## src/rtl/noc_flit_ni.sv

```systemverilog
// GPU-to-NoC network interface: TX/RX flit FIFOs, INIT->UP link FSM.
// Define NI_STATS_EN to add tx_flit_count/rx_flit_count outputs.
`timescale 1ns/1ps

module noc_flit_ni_fifo #(
    parameter int DEPTH = 4,
    parameter int W     = 16
) (
    input  logic                     clk,
    input  logic                     rst_n,
    input  logic                     push,
    input  logic [W-1:0]             wdata,
    input  logic                     pop,
    output logic [W-1:0]             rdata,
    output logic [$clog2(DEPTH):0]   level
);
    localparam int AW = $clog2(DEPTH);
    localparam int LW = AW + 1;

    logic [W-1:0]  mem [DEPTH];
    logic [AW-1:0] wptr;
    logic [AW-1:0] rptr;

    // Storage is not reset; readers gate data with valid.
    always_ff @(posedge clk) begin
        if (push) mem[wptr] <= wdata;
    end

    always_ff @(posedge clk or negedge rst_n) begin
        if (!rst_n) begin
            wptr  <= '0;
            rptr  <= '0;
            level <= '0;
        end else begin
            if (push) wptr <= wptr + AW'(1);
            if (pop)  rptr <= rptr + AW'(1);
            unique case ({push, pop})
                2'b10:   level <= level + LW'(1);
                2'b01:   level <= level - LW'(1);
                default: level <= level;
            endcase
        end
    end

    assign rdata = mem[rptr];
endmodule

module noc_flit_ni #(
    parameter int NODE_ID     = 32,
    parameter int TX_DEPTH    = 4,
    parameter int RX_DEPTH    = 4,
    parameter int INIT_CYCLES = 8,
    parameter int DROP_W      = 8
) (
    input  logic                          ACLK,
    input  logic                          ARESETn,
    input  logic [15:0]                   loc_data_in,
    input  logic                          loc_valid_in,
    output logic                          loc_ready_out,
    output logic [15:0]                   loc_data_out,
    output logic                          loc_valid_out,
    input  logic                          loc_ready_in,
    output logic [15:0]                   link_data_out,
    output logic                          link_valid_out,
    input  logic                          link_ready_in,
    input  logic [15:0]                   link_data_in,
    input  logic                          link_valid_in,
    output logic                          link_ready_out,
    output logic                          link_up,
    output logic [DROP_W-1:0]             drop_count,
    output logic [$clog2(TX_DEPTH):0]     tx_level,
    output logic [$clog2(RX_DEPTH):0]     rx_level
`ifdef NI_STATS_EN
    ,
    output logic [15:0]                   tx_flit_count,
    output logic [15:0]                   rx_flit_count
`endif
);
    localparam int TLW   = $clog2(TX_DEPTH) + 1;
    localparam int RLW   = $clog2(RX_DEPTH) + 1;
    localparam int CNT_W = $clog2(INIT_CYCLES + 1);
    localparam logic [5:0] MY_ID = 6'(NODE_ID);

    typedef enum logic {S_INIT, S_UP} state_t;

    state_t            state;
    state_t            state_nx;
    logic [CNT_W-1:0]  init_cnt;
    logic              up;

    always_ff @(posedge ACLK or negedge ARESETn) begin
        if (!ARESETn) state <= S_INIT;
        else          state <= state_nx;
    end

    always_comb begin
        state_nx = state;
        unique case (state)
            S_INIT: if (init_cnt == CNT_W'(INIT_CYCLES - 1)) state_nx = S_UP;
            S_UP:   state_nx = S_UP;
            default: state_nx = S_INIT;
        endcase
    end

    always_comb begin
        up = 1'b0;
        unique case (state)
            S_UP:    up = 1'b1;
            default: up = 1'b0;
        endcase
    end

    always_ff @(posedge ACLK or negedge ARESETn) begin
        if (!ARESETn)           init_cnt <= '0;
        else if (state == S_INIT) init_cnt <= init_cnt + CNT_W'(1);
    end

    assign link_up = up;

    logic        tx_push;
    logic        tx_pop;
    logic [15:0] tx_head;

    assign loc_ready_out  = up && (tx_level != TLW'(TX_DEPTH));
    assign link_valid_out = up && (tx_level != '0);
    assign tx_push        = loc_valid_in && loc_ready_out;
    assign tx_pop         = link_valid_out && link_ready_in;
    assign link_data_out  = link_valid_out ? tx_head : '0;

    noc_flit_ni_fifo #(.DEPTH(TX_DEPTH), .W(16)) u_tx_fifo (
        .clk   (ACLK),
        .rst_n (ARESETn),
        .push  (tx_push),
        .wdata (loc_data_in),
        .pop   (tx_pop),
        .rdata (tx_head),
        .level (tx_level)
    );

    logic        link_xfer;
    logic        rx_hit;
    logic        rx_push;
    logic        rx_pop;
    logic [15:0] rx_head;

    // Ready ignores the address so misrouted flits are always drained.
    assign link_ready_out = up && (rx_level != RLW'(RX_DEPTH));
    assign link_xfer      = link_valid_in && link_ready_out;
    assign rx_hit         = (link_data_in[15:10] == MY_ID);
    assign rx_push        = link_xfer && rx_hit;
    assign loc_valid_out  = up && (rx_level != '0);
    assign rx_pop         = loc_valid_out && loc_ready_in;
    assign loc_data_out   = loc_valid_out ? rx_head : '0;

    noc_flit_ni_fifo #(.DEPTH(RX_DEPTH), .W(16)) u_rx_fifo (
        .clk   (ACLK),
        .rst_n (ARESETn),
        .push  (rx_push),
        .wdata (link_data_in),
        .pop   (rx_pop),
        .rdata (rx_head),
        .level (rx_level)
    );

    always_ff @(posedge ACLK or negedge ARESETn) begin
        if (!ARESETn)
            drop_count <= '0;
        else if (link_xfer && !rx_hit && (drop_count != '1))
            drop_count <= drop_count + DROP_W'(1);
    end

`ifdef NI_STATS_EN
    always_ff @(posedge ACLK or negedge ARESETn) begin
        if (!ARESETn) begin
            tx_flit_count <= '0;
            rx_flit_count <= '0;
        end else begin
            if (tx_pop)  tx_flit_count <= tx_flit_count + 16'd1;
            if (rx_push) rx_flit_count <= rx_flit_count + 16'd1;
        end
    end
`endif
endmodule

```

## config.mk

```make
export PLATFORM = asap7
export DESIGN_NAME = noc_flit_ni
export DESIGN_NICKNAME = d
export VERILOG_FILES = /design/src/rtl/noc_flit_ni.sv
export SDC_FILE = /design/constraint.sdc
export NUM_CORES = 1
export LEC_CHECK = 0
export CORE_ASPECT_RATIO = 1.1
export CORE_MARGIN = 2
export CORE_UTILIZATION = 39
export CORNER = WC
export CTS_BUF_LIST = BUFx4_ASAP7_75t_R BUFx8_ASAP7_75t_R
export CTS_CLUSTER_DIAMETER = 40
export DETAILED_ROUTE_END_ITERATION = 10
export DONT_BUFFER_PORTS = 1
export PLACE_DENSITY = 0.62
export SYNTH_ARGS = -nofsm -noshare
export SYNTH_HDL_FRONTEND = slang
export SYNTH_SLANG_ARGS = --single-unit
```

## constraint.sdc

```tcl
# times in ps, capacitances in fF
create_clock -name ACLK -period 450 [get_ports ACLK]
set_input_delay 45 -clock ACLK [delete_from_list [all_inputs] [get_ports ACLK]]
set_output_delay 45 -clock ACLK [all_outputs]
set_load 5 [all_outputs]
```

==> impl_metrics.py, run 1 <==
metrics = {
    "outcome": {
        "status": "complete, but fails checks",
        "violations": "setup timing",
    },
    "routing": {
        "vias_per_cell": 6.38,
        "drc": 0,
        "via_count": 6741,
        "post_drt_wl_per_cell_um": 1.94,
        "drt_wl_total_mm": 2.05,
        "routed.top_layer": "M6",
        "antenna_left": 0,
        "dr.pass1.iters": 4,
        "drtIter0Drc": 120,
        "dr_wl_m3_mm": 1.00,
        "m2_length_um": 839,
        "m4_length_um": 136,
    },
    "synth": {
        "ys_async_sr_fraction_pct": 17.4,
        "yosysUniqueCellTypes": 33,
        "synth_seq_cells": 155,
        "syn_avg_cell_area_um2": 0.133,
        "netlist_instances": 780,
        "synthTopCellsByArea": "DFFHQNx1, DFFASRHQNx1, NAND2x1, NOR2x1, OA211x2",
        "yosysWarnings": 1,
        "synth_top_cell_by_area": "DFFHQNx1",
        "syn_area_um2": 104,
        "synth_common_cells": "DFFHQNx1, NAND2x1, INVx1",
        "synth_flop_cell": "DFFHQNx1",
        "yosys.area.top_type_share_pct": 35.9,
        "yosysMostFrequentCell": "DFFHQNx1",
        "yosysSeqAreaShare_pct": 45.8,
    },
    "floorplan": {
        "ios": 89,
        "core_um2": 259,
        "dieHeight_um": 21.1,
        "rows": 62,
        "die_area_um2": 413,
        "initial_utilization_pct": 40.0,
        "fp.dieW_um": 19.6,
    },
    "sta": {
        "skew_ps": 7.59,
        "final_max_slew_viol_count": 0,
        "holdWs_ps": 5.23,
        "grt_setup_unrepaired": "yes",
        "finalCritPeriodShare_pct": 102,
        "worst_slack_ps": -6.98,
        "hold_violations": 0,
        "relSlewSlack_pct": 42.7,
        "fmax_mhz": 2190,
        "setup_viol": 19,
        "min_period_ps": 457,
        "setup_tns_ps": -62.8,
        "worstMarginPinSlew_ps": 183,
    },
    "grt": {
        "grt_max_degree": 31,
        "gr-total-overflow": 0,
        "grt_pass1_vias": 6125,
        "grt_util_all_layers_pct": 5.90,
        "grt_pass1_wl_mm": 3.19,
    },
    "finish": {
        "nNetsFinal": 958,
        "drive_gt1_share_pct": 38.4,
        "fin_util_pct": 47.3,
        "antenna_cells": 0,
        "area_growth_pct": 18.2,
        "fin_area_um2": 123,
    },
    "setup_path": {
        "r2r_cells": 7,
        "rrSetupSlack_ps": 12,
        "start_kind": "register",
        "arrival_ps": 412,
        "r2r-start": "u_rx_fifo.level[1]",
        "max_stage_delay_ps": 88,
        "crit_path_max_fanout": 7,
        "worstSetupPathType": "register to output port",
        "r2r_end": "u_rx_fifo.mem[1][6]",
        "critPathSlowestCell": "DFFASRHQNx1",
        "cp.required_ps": 405,
        "crit_chain": "BUFx6f, BUFx10, NAND2x1, OA211x2, OA21x2",
        "endpoint_kind": "output port",
    },
    "power_and_ir_drop": {
        "comb_power_share_pct": 50.7,
        "peakVddDrop_mv": 8.41,
        "switching_share_pct": 38.6,
        "power.leakage_nw": 1410,
        "p_int_mw": 1.01,
        "p_per_area_nw_per_um2": 13400,
        "switchingPower_mw": 0.633,
        "power.clock.fraction_pct": 14.7,
        "p_seq_share_pct": 34.6,
    },
    "worst_hold_path": {
        "hp-class": "primary input to async pin",
    },
    "cts": {
        "cts_tree": "done",
        "insertion_delay_ps": 115,
        "clock_path_buffers": 2,
        "numCtsBuffers": 17,
        "clk_pin_slew_ps": 26,
        "clock-sinks": 155,
        "root_buffer": "BUFx4",
        "htreeDepth": 4,
    },
    "place": {
        "placed_area_um2": 107,
        "place_congestion": 0.529,
        "hpwl_mm": 1.30,
        "portBuffers": 0,
    },
    "flow_run": {
        "max_cap_violations": 0,
    },
}
==> through the flow <==
stage               cells  total power [mW]  setup slack (ps)
detailed placement    917              1.32              37.3
floorplan             806              1.24              26.4
global placement      917              1.32              39.7
global route         1057              1.70             -23.2
finish               1057              1.64             -6.98
CTS                  1054              1.64             -8.95
==> how the worst max path moves through the flow <==
stage / from / endpoint / slack [ps] / cells past startpoint
after floorplan: u_tx_fifo.level[0] / u_tx_fifo.mem[3][10] / 26 / 7
after detailed placement: u_rx_fifo.level[0] / u_rx_fifo.mem[3][7] / 37 / 6
after global routing: u_rx_fifo.rptr[0] / loc_data_out[14] / -23 / 5
after CTS: u_tx_fifo.rptr[0] / link_data_out[8] / -9 / 5
final: u_tx_fifo.rptr[0] / link_data_out[13] / -7 / 5
after global placement: u_rx_fifo.level[0] / u_rx_fifo.mem[3][6] / 40 / 6
==> layout by cell type (no fill, tap or decap), types with 3 or more instances in the layout <==
cell	n
NAND2x1	101
INVx3	3
OR3x1	7
AO21x1	78
BUFx2	103
XNOR2x2	18
NOR2x1	88
INVx1	92
BUFx3	15
INVx4	3
OAI21x1	3
OA211x2	66
XOR2x2	3
OR4x1	7
OA21x2	65
BUFx8	17
INVx2	7
OR2x2	4
BUFx6f	15
DFFHQNx1	128
AND2x2	13
AND3x4	3
AND3x1	5
TIEHIx1	27
DFFASRHQNx1	27
AOI21x1	3
OR5x1	4
BUFx12f	7
==> registers in the layout (all words and copies together), names as in the netlist <==
| register | cells |
|---|---|
| u_tx_fifo.mem | 64 |
| init_cnt | 4 |
| u_rx_fifo.rptr | 2 |
| u_tx_fifo.wptr | 2 |
| u_rx_fifo.mem | 64 |
| u_tx_fifo.rptr | 2 |
| u_tx_fifo.level | 3 |
| u_rx_fifo.level | 3 |
| state | 1 |
| u_rx_fifo.wptr | 2 |
| drop_count | 8 |
==> cell type report <==
type | instances | area (µm²)
multi-input cells | 478 | 47.7
tie cells | 27 | 1.18
fillers | 1304 | 137
flip-flops and latches | 155 | 47.6
repair buffers | 144 | 13.6
clock buffers | 19 | 3.18
inverters | 97 | 4.37
clock inverters | 13 | 1.55
well taps | 124 | 3.62
==> per-layer routing <==
layer,GRT usage [%],vias to the layer above
M3,12.0,235
M4,2.35,75
M5,1.67,4
M6,0,0
M7,0,-
M1,-,2797
M2,12.7,3630
==> power by group through the flow <==
stage / clock, mW / combinational (mW) / sequential (mW)
6_report: 0.241 / 0.830 / 0.568
5_1_grt: 0.255 / 0.874 / 0.574
3_5_place_dp: 0 / 0.744 / 0.579
4_1_cts: 0.245 / 0.827 / 0.567
3_3_place_gp: 0 / 0.742 / 0.579
2_1_floorplan: 0 / 0.666 / 0.578
==> cells by family after synthesis <==
logic type / share of synthesized area (%)
DFF: 45.8
xor gates and xnor gates: 3.24
buffers and inverters: 8.59
AOI/OAI and AO/OA: 22.1
other: 0.0421
and+or+nand+nor: 20.2
==> what timing repair did <==
item,4_1_cts,5_1_grt
pin swaps,17,14
hold buffers,87,0
gates cloned,8,2
setup buffers,11,1
endpoints found under the setup margin,34,58
resized for setup,50,17
endpoints found under the hold margin,135,0
==> worst max-delay path: cells and delay by family (launching register included) <==
family	cells	cell delay, ps
buffers and inverters	2	82
AOI/OAI and AO/OA	2	108
and+or+nand+nor	1	14
DFF	1	88
(Power assumes the default switching activity.)
==> run 2, diff against run 1 <==
--- a/config.mk
+++ b/config.mk
@@ -5,6 +5,7 @@
 export SDC_FILE = /design/constraint.sdc
 export NUM_CORES = 1
 export LEC_CHECK = 0
+export BUFFER_PORTS_ARGS = -buffer_cell BUFx2_ASAP7_75t_R
 export CORE_ASPECT_RATIO = 1.1
 export CORE_MARGIN = 2
 export CORE_UTILIZATION = 39
@@ -12,8 +13,7 @@
 export CTS_BUF_LIST = BUFx4_ASAP7_75t_R BUFx8_ASAP7_75t_R
 export CTS_CLUSTER_DIAMETER = 40
 export DETAILED_ROUTE_END_ITERATION = 10
-export DONT_BUFFER_PORTS = 1
-export PLACE_DENSITY = 0.62
+export PLACE_DENSITY = 0.65
 export SYNTH_ARGS = -nofsm -noshare
 export SYNTH_HDL_FRONTEND = slang
 export SYNTH_SLANG_ARGS = --single-unit
==> run 2 against run 1 <==
Largest cell class is now registers. Combinational power up 23%. Die area unchanged. Clock skew is 0.34 ps higher. Sequential cell count unchanged. Fmax shrank 5.1%. Global-route usage up 0.21 points. Final cell count increased by 5.9%. Critical path depth rose by 1. The flow still finishes with violations (setup timing). First-iteration DRC count is 67% higher.
==> impl_metrics.py, run 2 (synthesized netlist as in run 1, its figures left out) <==
metrics = {
    "outcome": {
        "status": "complete, but fails checks",
        "violations": "setup timing",
    },
    "finish": {
        "nFillCells": 1334,
        "final_cell_mix": "BUFx2, DFFHQNx1, NAND2x1",
        "antenna_cells": 0,
        "drive_gt1_share_pct": 42.3,
        "fin_area_um2": 130,
        "area_growth_pct": 25.6,
        "nNetsFinal": 1020,
        "seqCellArea_um2": 47.6,
        "multi_input_area_um2": 47.5,
        "reg_top3": "u_rx_fifo.mem (64), u_tx_fifo.mem (64), drop_count (8)",
    },
    "sta": {
        "setup_tns_ps": -865,
        "hold_violations": 0,
        "skew_ps": 7.94,
        "fmax_mhz": 2080,
        "worst_slack_ps": -31.7,
        "min_period_ps": 482,
        "grt_setup_unrepaired": "yes",
        "final_max_slew_viol_count": 0,
        "setup_viol": 32,
        "worstMarginPinSlew_ps": 189,
        "finalCritPeriodShare_pct": 107,
        "relSlewSlack_pct": 41.1,
    },
    "cts": {
        "root_buffer": "BUFx4",
        "clk_pin_slew_ps": 28,
        "insertion_delay_ps": 117,
        "clock_path_buffers": 2,
        "numCtsBuffers": 17,
        "clock-sinks": 155,
        "cts_tree": "done",
        "htreeDepth": 4,
    },
    "place": {
        "hpwl_mm": 1.31,
        "placed_area_um2": 113,
        "place_congestion": 0.530,
        "portBuffers": 88,
    },
    "floorplan": {
        "initial_utilization_pct": 40.0,
        "die_area_um2": 413,
        "core_um2": 259,
        "dieHeight_um": 21.1,
        "ios": 89,
        "fp.dieW_um": 19.6,
        "rows": 62,
    },
    "routing": {
        "dr.pass1.iters": 4,
        "drtIter0Drc": 200,
        "vias_per_cell": 6.28,
        "m4_length_um": 156,
        "m2_length_um": 845,
        "dr_wl_m3_mm": 1.03,
        "post_drt_wl_per_cell_um": 1.87,
        "drc": 0,
        "via_count": 7023,
        "drt_wl_total_mm": 2.09,
        "antenna_left": 0,
    },
    "grt": {
        "gr-total-overflow": 0,
        "grt_pass1_wl_mm": 3.31,
        "grt_pass1_vias": 6621,
        "grt_util_all_layers_pct": 6.12,
        "grt_max_degree": 33,
    },
    "power_and_ir_drop": {
        "power.leakage_nw": 1550,
        "peakVddDrop_mv": 8.42,
        "p_per_area_nw_per_um2": 14100,
    },
    "setup_path": {
        "cp.required_ps": 405,
        "critPathSlowestCell": "DFFASRHQNx1",
        "crit_chain": "BUFx6f, BUFx12f, NAND2x1, OA211x2, OA21x2, BUFx6f",
        "start_kind": "register",
        "arrival_ps": 437,
        "crit_path_max_fanout": 23,
        "endpoint_kind": "output port",
        "crit_top_cell": "BUFx6f",
        "worstSetupPathType": "register to output port",
        "max_stage_delay_ps": 94,
    },
    "flow_run": {
        "max_cap_violations": 0,
    },
    "worst_hold_path": {
        "hp-class": "primary input to register",
    },
}
## run 2: cell types whose count changed in the layout (fill, tap and decap cells not counted), moves of 2 or more
cell	change
AND3x4	-2
INVx2	-2
BUFx2	+25
INVx5	+2
BUFx6f	+33
BUFx12f	+5
AND3x2	+2
## run 2: repair_timing
action	CTS	global route
setup buffers	12	5
pin swaps	5	4
cloned	10	2
endpoints found under the hold margin	132	6
gates resized for setup	144	30
setup endpoints to repair	34	71
hold buffers	57	2
## run 2: cell type report
type	count	area share, %
Clock inverter	14	1.54
Tie cell	27	0.905
Tap cell	124	2.77
Inverter	97	3.35
Sequential cell	155	36.5
Timing Repair inverter	1	0.0447
Multi-Input combinational cell	478	36.4
Clock buffer	18	2.36
Timing Repair Buffer	205	16.1
## run 2: stage by stage
step           power [mW]  hold WS [ps]  setup WS (ps)  util, %  cells
4_1_cts              1.83          1.19          -42.9     49.7   1110
2_1_floorplan        1.24          16.8           26.4        -    806
6_report             1.84          15.5          -31.7     50.3   1119
3_5_place_dp         1.41          75.4           22.8     43.7    999
5_1_grt              1.91          9.06          -53.3     50.3   1119
3_3_place_gp         1.40          75.5           25.1     43.7    999
## run 2: worst paths after layout
path / from / end / slack [ps] / cells after the start
max reg2reg: state / drop_count[4] / 13 / 7
min in group asynchronous: ARESETn / u_tx_fifo.rptr[0] / 23 / 4
max: u_rx_fifo.rptr[0] / loc_data_out[13] / -32 / 6
min: loc_valid_in / u_tx_fifo.level[2] / 16 / 5
min reg2reg: u_rx_fifo.mem[1][15] / u_rx_fifo.mem[1][15] / 76 / 1
max in group asynchronous: ARESETn / u_rx_fifo.level[1] / 370 / 4
## run 2: power by group
| part | total [mW] | internal, mW | switching [mW] |
|---|---|---|---|
| logic | 1.02 | 0.550 | 0.470 |
| registers | 0.567 | 0.493 | 0.0739 |
| clock network | 0.249 | 0.118 | 0.131 |
## run 2: worst max-delay path: cells and delay by family (launching register included)
family / cells / cell delay (ps)
buffers and inverters: 3 / 109
DFF: 1 / 94
and+or+nand+nor: 1 / 15
AOI/OAI and AO/OA: 2 / 95
## run 2: per-layer routing
metal	GRT usage (%)	share of wire, %	vias to the layer above
M1	-	-	2921
M2	13.4	40	3755
M3	12.3	49	289
M4	2.24	7.5	58
M5	1.78	2.9	0
M6	0	0	0
M7	0	0	-
==> run 3, diff against run 2 <==
--- a/config.mk
+++ b/config.mk
@@ -14,6 +14,8 @@
 export CTS_CLUSTER_DIAMETER = 40
 export DETAILED_ROUTE_END_ITERATION = 10
 export PLACE_DENSITY = 0.65
+export RECOVER_POWER = 25
+export SKIP_LAST_GASP = 1
 export SYNTH_ARGS = -nofsm -noshare
 export SYNTH_HDL_FRONTEND = slang
 export SYNTH_SLANG_ARGS = --single-unit
==> run 3 against run 2 <==
The flow still finishes with violations (setup timing). Global-route usage about the same. Largest cell class is now multi-input gates. Cell area shrank 1.1%. Setup slack worse by 4.2 ps. Clock-buffer cell count is the same. Combinational power decreased by 4%. Critical path type unchanged. Highest routed layer unchanged.
==> impl_metrics.py, run 3 (synthesized netlist as in run 1, its figures left out) <==
metrics = {
    "cts": {
        "numCtsBuffers": 17,
        "clock-sinks": 155,
        "clk_pin_slew_ps": 28,
        "cts_tree": "done",
        "clock_path_buffers": 2,
        "root_buffer": "BUFx4",
        "htreeDepth": 4,
        "insertion_delay_ps": 117,
    },
    "routing": {
        "drt_wl_total_mm": 2.08,
        "m2_length_um": 840,
        "vias_per_cell": 6.28,
        "drc": 0,
        "post_drt_wl_per_cell_um": 1.86,
        "m4_length_um": 156,
        "antenna_left": 0,
        "dr_wl_m3_mm": 1.02,
        "via_count": 7015,
        "dr.pass1.iters": 4,
        "drtIter0Drc": 184,
    },
    "worst_hold_path": {
        "hold_path.startpoint": "loc_valid_in",
        "hold_depth": 5,
        "hold_path_end": "u_tx_fifo.level[2]",
        "hp-class": "primary input to register",
    },
    "setup_path": {
        "r2r_cells": 8,
        "crit_path_max_fanout": 23,
        "rrSetupSlack_ps": -27,
        "cp.required_ps": 405,
        "endpoint_kind": "output port",
        "r2r-start": "state",
        "r2r_end": "u_rx_fifo.mem[0][9]",
        "arrival_ps": 441,
        "worstSetupPathType": "register to output port",
        "start_kind": "register",
    },
    "sta": {
        "setup_viol": 107,
        "hold_violations": 0,
        "fmax_mhz": 2060,
        "grt_setup_unrepaired": "yes",
        "min_period_ps": 486,
        "worst_slack_ps": -35.9,
        "skew_ps": 7.98,
        "setup_tns_ps": -1721,
        "finalCritPeriodShare_pct": 108,
        "worstMarginPinSlew_ps": 191,
        "final_max_slew_viol_count": 0,
        "relSlewSlack_pct": 40.2,
    },
    "finish": {
        "area_growth_pct": 24.2,
        "drive_gt1_share_pct": 42.1,
        "instances_no_fill": 1117,
        "final_cell_mix": "BUFx2, DFFHQNx1, NAND2x1",
        "fin_util_pct": 49.7,
        "nNetsFinal": 1018,
        "reg_top3": "u_rx_fifo.mem (64), u_tx_fifo.mem (64), drop_count (8)",
        "layout_commonest_cell": "BUFx2",
        "antenna_cells": 0,
    },
    "floorplan": {
        "die_area_um2": 413,
        "ios": 89,
        "core_um2": 259,
        "dieHeight_um": 21.1,
        "fp.dieW_um": 19.6,
        "rows": 62,
        "initial_utilization_pct": 40.0,
    },
    "grt": {
        "grt_pass1_wl_mm": 3.31,
        "grt_max_degree": 33,
        "gr-total-overflow": 0,
        "grt_pass1_vias": 6620,
        "grt_util_all_layers_pct": 6.10,
    },
    "place": {
        "place_congestion": 0.530,
        "hpwl_mm": 1.31,
        "dp_cells": 999,
        "pre_cts_slack_ps": 22.8,
        "portBuffers": 88,
    },
    "power_and_ir_drop": {
        "power.leakage_nw": 1510,
        "peakVddDrop_mv": 8.36,
        "p_per_area_nw_per_um2": 13900,
    },
    "flow_run": {
        "max_cap_violations": 0,
    },
    "outcome": {
        "violations": "setup timing",
        "status": "complete, but fails checks",
    },
}
## run 3: worst max path at each step
stage / start / endpoint / slack [ps] / cells past startpoint
after floorplan: u_tx_fifo.level[0] / u_tx_fifo.mem[3][10] / 26 / 7
after global placement: u_rx_fifo.level[1] / u_rx_fifo.mem[1][5] / 25 / 6
after detailed placement: u_rx_fifo.level[1] / u_rx_fifo.mem[1][8] / 23 / 6
after CTS: u_rx_fifo.rptr[0] / loc_data_out[2] / -43 / 6
after global routing: u_rx_fifo.rptr[0] / loc_data_out[11] / -54 / 6
final: u_rx_fifo.rptr[0] / loc_data_out[13] / -36 / 6
## run 3: routing by layer
| layer | share of wire [%] | GRT usage (%) |
|---|---|---|
| M7 | 0 | 0 |
| M6 | 0 | 0 |
| M5 | 3.0 | 1.76 |
| M4 | 7.5 | 2.26 |
| M3 | 49 | 12.3 |
| M2 | 40 | 13.4 |
## run 3: worst max-delay path, cell delays in order (launching register included)
cell and delay, ps:
DFFASRHQNx1 89, BUFx6f 40, BUFx12f 38, NAND2x1 16
OA211x2 55, OA21x2 37, BUFx2 42
## run 3: area by class of cell
| class | count | area [µm²] |
|---|---|---|
| Timing Repair inverter | 1 | 0.0583 |
| Tie cell | 27 | 1.18 |
| Multi-Input combinational cell | 478 | 47.6 |
| Clock buffer | 18 | 3.08 |
| Timing Repair Buffer | 203 | 19.6 |
| Clock inverter | 14 | 2.01 |
| Sequential cell | 155 | 47.6 |
| Tap cell | 124 | 3.62 |
| Fill cell | 1343 | 130 |
| Inverter | 97 | 4.33 |
## run 3: through the flow
stage / hold WS [ps] / instance area, µm² / total power, mW
after floorplan: 16.8 / 105 / 1.24
after global placement: 75.5 / 113 / 1.40
after detailed placement: 75.4 / 113 / 1.41
after CTS: 1.19 / 128 / 1.79
after global routing: 9.33 / 129 / 1.86
final: 15.5 / 129 / 1.79
## run 3: power by group
part	total, mW	leakage [nW]	switching (mW)	internal, mW
sequential	0.566	465	0.0732	0.493
clock	0.249	80.6	0.131	0.118
combinational	0.975	969	0.462	0.512
## run 3: repair_timing
action | 4_1_cts | 5_1_grt
setup buffers | 12 | 4
cloned | 10 | 1
hold buffers | 57 | 2
setup endpoints to repair | 34 | 71
pin swaps | 5 | 6
gates resized for setup | 103 | 24
endpoints found under the hold margin | 132 | 6
